==> config.mk <==
export PLATFORM = asap7
export DESIGN_NAME = fsm_seq16_scheduler
export DESIGN_NICKNAME = d
export VERILOG_FILES = /design/src/rtl/fsm_seq16_scheduler.sv
export SDC_FILE = /design/constraint.sdc
export NUM_CORES = 1
export LEC_CHECK = 0
export BUFFER_PORTS_ARGS = -buffer_cell BUFx2_ASAP7_75t_R
export CAP_MARGIN = 15
export CORE_MARGIN = 0.5
export CORE_UTILIZATION = 46
export CORNER = TC
export CTS_CLUSTER_DIAMETER = 5
export DETAILED_ROUTE_END_ITERATION = 7
export PLACE_DENSITY = 0.67
export SLEW_MARGIN = 20
export SYNTH_ARGS = -nofsm -noshare
export SYNTH_HDL_FRONTEND = slang
export SYNTH_SLANG_ARGS = --single-unit
==> constraint.sdc <==
# times in ps, capacitances in fF
create_clock -name clk -period 800 [get_ports clk]
set_input_delay 160 -clock clk [delete_from_list [all_inputs] [get_ports clk]]
set_output_delay 160 -clock clk [all_outputs]
set_load 2 [all_outputs]
==> src/rtl/fsm_seq16_scheduler.sv <==
// Dwell-time scheduler driving a 16-state sequential sequencer FSM.
// Optional single-step control is enabled by defining FSM_SEQ16_STEP_EN.
module fsm_seq16_scheduler #(
    parameter int unsigned DW = 8,
    parameter int unsigned LW = 8
) (
    input  logic          clk,
    input  logic          rst,
    input  logic          cfg_we_i,
    input  logic [3:0]    cfg_addr_i,
    input  logic [DW-1:0] cfg_data_i,
    input  logic          start_i,
    input  logic          abort_i,
    input  logic [LW-1:0] loops_i,
    input  logic [3:0]    st_i,
`ifdef FSM_SEQ16_STEP_EN
    input  logic          step_mode_i,
    input  logic          step_i,
`endif
    output logic [15:0]   t_o,
    output logic          busy_o,
    output logic          done_o,
    output logic          err_o,
    output logic [LW-1:0] loop_cnt_o
);

    localparam int unsigned NST = 16;
    localparam int unsigned IW  = 4;

    typedef enum logic [1:0] {
        IDLE  = 2'd0,
        COUNT = 2'd1,
        FIRE  = 2'd2
    } state_e;

    state_e          state_q, state_d;
    logic [IW-1:0]   idx_q, idx_d;
    logic [DW-1:0]   cnt_q, cnt_d;
    logic [LW-1:0]   loops_q, loops_d;
    logic [LW-1:0]   loop_cnt_q, loop_cnt_d;
    logic [NST-1:0]  t_q, t_d;
    logic            busy_q, busy_d;
    logic            done_q, done_d;
    logic            err_q, err_d;
    logic [DW-1:0]   dwell_q [NST];

    logic [IW-1:0]   idx_nxt;
    logic [LW-1:0]   loop_inc;
    logic            fire_ok_c;

    // Permission to leave COUNT once the dwell has expired
`ifdef FSM_SEQ16_STEP_EN
    assign fire_ok_c = !step_mode_i || step_i;
`else
    assign fire_ok_c = 1'b1;
`endif

    assign idx_nxt  = idx_q + IW'(1);
    assign loop_inc = loop_cnt_q + LW'(1);

    // Dwell table: a write and a same-edge load of that entry sees the old value
    always_ff @(posedge clk or posedge rst) begin
        if (rst) begin
            for (int k = 0; k < NST; k++) begin
                dwell_q[k] <= '0;
            end
        end else if (cfg_we_i) begin
            dwell_q[cfg_addr_i] <= cfg_data_i;
        end
    end

    // State and datapath registers
    always_ff @(posedge clk or posedge rst) begin
        if (rst) begin
            state_q    <= IDLE;
            idx_q      <= '0;
            cnt_q      <= '0;
            loops_q    <= '0;
            loop_cnt_q <= '0;
            t_q        <= '0;
            busy_q     <= 1'b0;
            done_q     <= 1'b0;
            err_q      <= 1'b0;
        end else begin
            state_q    <= state_d;
            idx_q      <= idx_d;
            cnt_q      <= cnt_d;
            loops_q    <= loops_d;
            loop_cnt_q <= loop_cnt_d;
            t_q        <= t_d;
            busy_q     <= busy_d;
            done_q     <= done_d;
            err_q      <= err_d;
        end
    end

    // Next-state and registered-output decode; abort outranks the mismatch check
    always_comb begin
        state_d    = state_q;
        idx_d      = idx_q;
        cnt_d      = cnt_q;
        loops_d    = loops_q;
        loop_cnt_d = loop_cnt_q;
        t_d        = '0;
        done_d     = 1'b0;
        err_d      = 1'b0;

        unique case (state_q)
            IDLE: begin
                if (start_i && !abort_i && (st_i == '0)) begin
                    state_d    = COUNT;
                    idx_d      = '0;
                    cnt_d      = dwell_q[0];
                    loop_cnt_d = '0;
                    loops_d    = loops_i;
                end
            end
            COUNT: begin
                if (abort_i) begin
                    state_d = IDLE;
                end else if (st_i != idx_q) begin
                    state_d = IDLE;
                    err_d   = 1'b1;
                end else if (cnt_q == '0) begin
                    if (fire_ok_c) begin
                        state_d = FIRE;
                        t_d     = NST'(1) << idx_q;
                    end
                end else begin
                    cnt_d = cnt_q - DW'(1);
                end
            end
            FIRE: begin
                if (abort_i) begin
                    state_d = IDLE;
                end else if (st_i != idx_q) begin
                    state_d = IDLE;
                    err_d   = 1'b1;
                end else begin
                    state_d = COUNT;
                    idx_d   = idx_nxt;
                    cnt_d   = dwell_q[idx_nxt];
                    if (idx_q == IW'(NST - 1)) begin
                        loop_cnt_d = loop_inc;
                        if ((loops_q != '0) && (loop_inc == loops_q)) begin
                            state_d = IDLE;
                            done_d  = 1'b1;
                        end
                    end
                end
            end
            default: begin
                state_d = IDLE;
            end
        endcase

        busy_d = (state_d != IDLE);
    end

    assign t_o        = t_q;
    assign busy_o     = busy_q;
    assign done_o     = done_q;
    assign err_o      = err_q;
    assign loop_cnt_o = loop_cnt_q;

endmodule

==> summary.md, run 1 <==
| Metric | Value |
|---|---|
| Final Setup Violations | `0` |
| Most frequent cells in the layout | `NAND2x1 (199), DFFASRHQNx1 (177), TIEHIx1 (177)` |
| Slew Viols, Final | `0` |
| Worst Skew | `6.40 ps` |
| Share of cells above drive strength 1 | `31.5%` |
| Port Buffers | `55` |
| Row count | `65` |
| Vias/cell | `7.50` |
| Largest net degree at the start of global routing | `119` |
| # clock sinks | `177` |
| DIE WIDTH | `18.8 um` |
| Synthesized area | `145 um^2` |
| Area Growth Syn to Fin | `10.9%` |
| Drc violations | `0` |
| Worst reg2reg path depth | `5` |
| Fin crit period | `453 ps` |
| Crit path launch type | `register` |
| CTS resizes | `0` |
| Post-detail-place hpwl | `2.07 mm` |
| Vias in the first global route | `8669` |
| Hold Violations, Final | `0` |
| Crit Path Category | `reg2reg` |
| Nets | `1235` |
| Main synth FF type | `DFFASRHQNx1` |
| CTS tree | `built` |
| Post-route cell area | `161 um^2` |
| Fin crit share | `56.6%` |
| Synth warnings | `1` |
| Crit. End Element | `register` |
| Via count | `10100` |
| Core area | `311 um^2` |
| Hold Path Depth | `2` |
| Starting Density | `46.8%` |
| Synth unique cells | `39` |
| Post-Place Cell Area | `155 um^2` |
| Routed WL | `3.10 mm` |
| Io pins | `56` |
| Setup bufs post-CTS | `0` |
| Die H | `18.8 um` |
| Antenna cells | `0` |
| Hold Crit Class | `reg2reg` |
| Drt first-iter violations | `361` |
| VDD IR max | `1.45 mV` |
| Fmax | `2.21 GHz` |
| Die area | `353 um^2` |
| Max-Cap Viols | `0` |
| Total track usage | `11.0%` |
| Synth async-reset ratio | `100%` |
| Initial DRT Pass Iterations | `4` |
| Clock Tree Buf Depth | `2` |
| Overflow after GRT | `0` |
| RSZ-0062 raised after global routing | `no` |
| CTS Hold Bufs | `0` |
| CTS H-tree lvls | `4` |
| Req. time, crit path | `880 ps` |
| Sequential area share after synthesis | `46.1%` |
| Syn Area/Cell | `0.141 um^2` |
| CTS root buf | `BUFx4` |
| CP Data Arrival Time | `533 ps` |
| Post-DRT Antenna Nets | `0` |
| Status | `complete, no violations` |
| Worst-path maximum fanout | `118` |
| Clk pin slew, worst setup/hold paths | `18 ps` |
| Most common cell after layout, fill and taps aside | `NAND2x1` |
| Pwr/cell area | `4740 nW/um^2` |
| Number of buffers created by CTS | `17` |
| Static leakage | `110 nW` |
| Cells after Synth | `1028` |
| Synthesis-stage register bit count | `177` |
| Final GP Congestion | `0.589` |
| First-pass GRT wire length | `4.79 mm` |
| Slew @ Worst Pin | `277 ps` |
| Slew margin rel. | `13.4%` |
| Worst-Skew Late Latency | `89 ps` |
| Setup TNS | `0 ps` |
| Routed WL per cell | `2.30 um` |
## registers in the layout (all words and copies together), names as in the netlist
register and flops:
err_o 1, busy_o 1, loops_q 8, state_q 2
t_o 16, done_o 1, loop_cnt_o 8, idx_q 4
cnt_q 8, dwell_q 128
## path summary, 6_finish.rpt
kind / start / end / slack [ps]
max: idx_q[1]$_DFFE_PP0P_ / cnt_q[4]$_DFFE_PP0P_ / 347
min: dwell_q[98]$_DFFE_PP0P_ / dwell_q[98]$_DFFE_PP0P_ / 70
max reg2reg: idx_q[1]$_DFFE_PP0P_ / cnt_q[4]$_DFFE_PP0P_ / 347
max in group asynchronous: rst / dwell_q[16]$_DFFE_PP0P_ / 542
min reg2reg: dwell_q[98]$_DFFE_PP0P_ / dwell_q[98]$_DFFE_PP0P_ / 70
min in group asynchronous: rst / dwell_q[98]$_DFFE_PP0P_ / 93
## layer usage
metal / routed length [um] / track usage [%] / vias up / share of wire, %
M1: - / - / 3616 / -
M2: 1210 / 28.0 / 5797 / 39
M3: 1550 / 22.0 / 650 / 50
M4: 302 / 2.05 / 49 / 9.7
M5: 33 / 1.79 / 0 / 1.1
M6: 0 / 0 / 0 / 0
M7: 0 / 0 / - / 0
## where the power goes
| part | total, mW | leakage [nW] | internal, mW | switching (mW) |
|---|---|---|---|---|
| Clock | 0.224 | 7.52 | 0.110 | 0.115 |
| Combinational | 0.201 | 70.1 | 0.115 | 0.0859 |
| Sequential | 0.339 | 32.4 | 0.293 | 0.0462 |
| Total | 0.765 | 110 | 0.518 | 0.247 |
## cells in the mapped netlist (7+ instances only)
library cell | count | area, um^2
NAND2x1 | 199 | 17.4
DFFASRHQNx1 | 177 | 67.1
OA21x2 | 141 | 14.4
INVx1 | 119 | 5.21
OA211x2 | 68 | 7.93
BUFx2 | 65 | 4.74
OR3x1 | 53 | 4.64
AO21x1 | 36 | 3.15
AND2x2 | 28 | 2.45
AND3x1 | 20 | 1.75
XNOR2x2 | 16 | 2.57
OAI21x1 | 9 | 1.05
AO221x1 | 8 | 1.17
AO33x2 | 8 | 1.17
OA22x2 | 8 | 1.17
NOR2x1 | 7 | 0.612
OR2x2 | 7 | 0.612
OR5x1 | 7 | 0.816
## layout make-up
cell class                      count  area [um^2]
Clock inverter                     12         1.98
Multi-Input combinational cell    655         67.1
Sequential cell                   177         67.1
Tap cell                          130         3.79
Inverter                          119         5.25
Fill cell                        1673          150
Clock buffer                       20         3.85
Tie cell                          177         7.74
Timing Repair Buffer               59         4.48
## cells by family after synthesis
group           count (synthesis)  share of synthesized area, %
compound gates                297                          22.7
xor+xnor                       27                          3.04
buf+inv                       195                          7.70
flops                         177                          46.1
other cells                     1                        0.0301
simple gates                  331                          20.4
## metrics by stage
step / utilization [%] / std cells / total power [mW] / setup slack, ps / hold WS (ps)
after global routing: 51.9 / 1349 / 0.787 / 342 / 71.8
after floorplan: - / 1204 / 0.518 / 157 / 69.0
after global placement: 50.0 / 1317 / 0.543 / 360 / 70.8
after CTS: 51.9 / 1349 / 0.766 / 372 / 70.0
after detailed placement: 50.0 / 1317 / 0.544 / 361 / 70.0
final: 51.9 / 1349 / 0.765 / 347 / 70.0
## worst max-delay path, cell delays in order, from the launching register on
cell	delay, ps
DFFASRHQNx1	123
BUFx6f	64
OA211x2	80
OR3x1	32
AO33x2	43
OA22x2	27
(Power assumes the default switching activity.)
==> inputs of run 2 (changes only) <==
- ABC_AREA: default -> 1
- PLACE_DENSITY: 0.67 -> 0.69
- clock period: 800 -> 390 ps (I/O delays scaled with it)
==> summary.md, run 2 <==
| Metric | Value |
|---|---|
| Row count | `64 (was 65)` |
| Ranking of synthesized cells by area | `DFFASRHQNx1 (48%), NOR2x1 (11%), AO21x1 (10%) (was DFFASRHQNx1 (46%), NAND2x1 (12%), OA21x2 (9.9%))` |
| Vias in the first global route | `8181 (was 8669)` |
| Fmax | `2.93 GHz (was 2.21 GHz)` |
| Area Growth Syn to Fin | `12.3% (was 10.9%)` |
| Clock Tree Buf Depth | `2 (unchanged)` |
| Synth async-reset ratio | `100% (unchanged)` |
| Initial DRT Pass Iterations | `4 (unchanged)` |
| Top-count cell post-synth | `INVx1 (was NAND2x1)` |
| Overflow after GRT | `0 (unchanged)` |
| Post-DRT Antenna Nets | `0 (unchanged)` |
| Max Used Layer | `M5 (unchanged)` |
| Pwr/cell area | `9780 nW/um^2 (was 4740 nW/um^2)` |
| Setup bufs post-CTS | `0 (unchanged)` |
| M2 wire length | `1.10 mm (was 1.21 mm)` |
| Post-detail-place hpwl | `1.84 mm (was 2.07 mm)` |
| CTS tree | `built (unchanged)` |
| Fin crit share | `87.6% (was 56.6%)` |
| Largest Register | `dwell_q (unchanged)` |
| Non-filler cells, final | `1372 (was 1349)` |
| Slew @ Worst Pin | `195 ps (was 277 ps)` |
| Cells after Synth | `1031 (was 1028)` |
| Slew margin rel. | `39.2% (was 13.4%)` |
| Port Buffers | `55 (unchanged)` |
| Static leakage | `95.4 nW (was 110 nW)` |
| Synth unique cells | `33 (was 39)` |
| Largest net degree at the start of global routing | `78 (was 119)` |
| Core area | `301 um^2 (was 311 um^2)` |
| Io pins | `56 (unchanged)` |
| Drc violations | `0 (unchanged)` |
| Synth top area share | `47.7% (was 46.1%)` |
| Routed WL per cell | `1.98 um (was 2.30 um)` |
| Synthesized area | `141 um^2 (was 145 um^2)` |
| Setup TNS | `0 ps (unchanged)` |
| Crit Path Category | `reg2reg (unchanged)` |
| Synthesis-stage register bit count | `177 (unchanged)` |
| Vias/cell | `6.59 (was 7.50)` |
| M3 wire length | `1.36 mm (was 1.55 mm)` |
| Req. time, crit path | `455 ps (was 880 ps)` |
| Number of buffers created by CTS | `17 (unchanged)` |
| Worst-path maximum fanout | `7 (was 118)` |
| Worst path cell trace | `XNOR2x1 -> NOR2x1 -> AND3x2 -> NAND2x2 -> OAI21x1 -> INVx2 -> OAI21x1 -> OAI21x1 -> NAND2x1 (was BUFx6f -> OA211x2 -> OR3x1 -> AO33x2 -> OA22x2)` |
| Routed WL | `2.72 mm (was 3.10 mm)` |
| Crit path launch type | `register (unchanged)` |
| Main synth FF type | `DFFASRHQNx1 (unchanged)` |
| Total track usage | `10.0% (was 11.0%)` |
| Drt first-iter violations | `210 (was 361)` |
| Die H | `18.5 um (was 18.8 um)` |
| Crit. End Element | `register (unchanged)` |
| CP peak stage delay | `94 ps (was 123 ps)` |
| First-pass GRT wire length | `4.33 mm (was 4.79 mm)` |
| Synth area leader | `DFFASRHQNx1 (unchanged)` |
| CTS H-tree lvls | `4 (unchanged)` |
| Most common cell after layout, fill and taps aside | `INVx1 (was NAND2x1)` |
| Slew Viols, Final | `0 (unchanged)` |
| Commonest cells in the synthesized netlist | `INVx1 (193), DFFASRHQNx1 (177), NOR2x1 (173), AO21x1 (163), AO22x1 (63) (was NAND2x1 (199), DFFASRHQNx1 (177), OA21x2 (141), INVx1 (119), OA211x2 (68))` |
| VDD IR max | `3.06 mV (was 1.45 mV)` |
| Starting Density | `46.7% (was 46.8%)` |
| Fin crit period | `342 ps (was 453 ps)` |
| DIE WIDTH | `18.5 um (was 18.8 um)` |
| Worst-Skew Late Latency | `86 ps (was 89 ps)` |
| RSZ-0062 raised after global routing | `no (unchanged)` |
| CTS root buf | `BUFx4 (unchanged)` |
| Most frequent cells in the layout | `INVx1 (192), DFFASRHQNx1 (177), TIEHIx1 (177) (was NAND2x1 (199), DFFASRHQNx1 (177), TIEHIx1 (177))` |
| CTS resizes | `0 (unchanged)` |
| Sequential area share after synthesis | `47.7% (was 46.1%)` |
| Final Setup Violations | `0 (unchanged)` |
| Share of cells above drive strength 1 | `11.6% (was 31.5%)` |
| Max-Cap Viols | `0 (unchanged)` |
| Nets | `1261 (was 1235)` |
| CTS Hold Bufs | `0 (unchanged)` |
| CP Data Arrival Time | `407 ps (was 533 ps)` |
| Hold Crit Class | `in2reg (was reg2reg)` |
| Status | `complete, no violations (unchanged)` |
| Synth warnings | `1 (unchanged)` |
| Final GP Congestion | `0.556 (was 0.589)` |
| Via count | `9046 (was 10100)` |
| Worst Skew | `5.63 ps (was 6.40 ps)` |
| Clk pin slew, worst setup/hold paths | `18 ps (about the same)` |
| Placed cell count | `1341 (was 1317)` |
| Die area | `342 um^2 (was 353 um^2)` |
| Crit-path most repeated cell | `OAI21x1` |
| Largest register FFs | `128 (unchanged)` |
| M4 wire length | `226 um (was 302 um)` |
| Hold Violations, Final | `0 (unchanged)` |
| Syn Area/Cell | `0.137 um^2 (was 0.141 um^2)` |
| Antenna cells | `0 (unchanged)` |
| Slowest CP cell | `DFFASRHQNx1 (unchanged)` |
| # clock sinks | `177 (unchanged)` |
## run 2: cell count changes after synthesis, moves of 21 or more
cell     change
NOR2x1     +166
NAND2x1    -159
OA21x2     -138
AO21x1     +127
INVx1       +74
OA211x2     -68
AO22x1      +62
OR3x1       -51
OAI21x1     +37
AND2x2      -21
## run 2: critical path, delay by kind of cell (launching register included)
family                    cells  cell delay, ps
DFF                           1              94
AOI/OAI and AO/OA             3              89
buffers and inverters         1              22
and+or+nand+nor               4              77
xor gates and xnor gates      1              36
## run 2: layout make-up
cell class,instances,area (um^2)
clock inverter,9,0.889
inverter,198,8.82
sequential,177,67.1
tie,177,7.74
clock buffer,22,4.20
multi-input combinational,591,59.9
tap,128,3.73
timing repair buffer,70,5.73
fill,1600,143
## run 2: routing by layer
metal,global-route usage (%),vias up
M7,0,-
M6,0,0
M5,1.75,0
M4,2.17,43
M3,20.4,455
M2,24.8,5063
M1,-,3485
## run 2: metrics by stage
step,area (um^2),setup WS [ps],power [mW],util [%],hold WS [ps]
after floorplan,148,79.0,1.06,-,54.0
after global routing,158,31.8,1.60,52.4,5.72
after global placement,153,53.9,1.10,50.8,56.2
final,158,48.5,1.55,52.4,11.2
after CTS,158,47.6,1.55,52.4,8.80
after detailed placement,153,46.9,1.11,50.8,58.6
## run 2: cell families after synthesis
logic type	after synthesis	synth area share, %
AO/OA/AOI/OAI	305	22.8
AND/OR/NAND/NOR	267	17.5
buffers and inverters	262	9.80
flip-flops	177	47.7
XOR/XNOR	19	2.19
other	1	0.0311
## run 2: path summary, 6_finish.rpt
kind                       cells past startpoint                      start                        end  slack [ps]
max                                            9       idx_q[2]$_DFFE_PP0P_       cnt_q[5]$_DFFE_PP0P_          48
min                                            2                 loops_i[5]     loops_q[5]$_DFFE_PP0P_          11
max reg2reg                                    9       idx_q[2]$_DFFE_PP0P_       cnt_q[5]$_DFFE_PP0P_          48
min reg2reg                                    1  loop_cnt_o[4]$_DFFE_PP0P_  loop_cnt_o[4]$_DFFE_PP0P_          58
max in group asynchronous                      3                        rst    dwell_q[96]$_DFFE_PP0P_         241
min in group asynchronous                      2                        rst    dwell_q[44]$_DFFE_PP0P_          14
## run 2: power by group
part           total (mW)  leakage (nW)  switching (mW)  internal, mW
Combinational       0.406          57.7           0.200         0.206
Clock               0.446          7.29           0.212         0.233
Sequential          0.694          30.4          0.0953         0.598
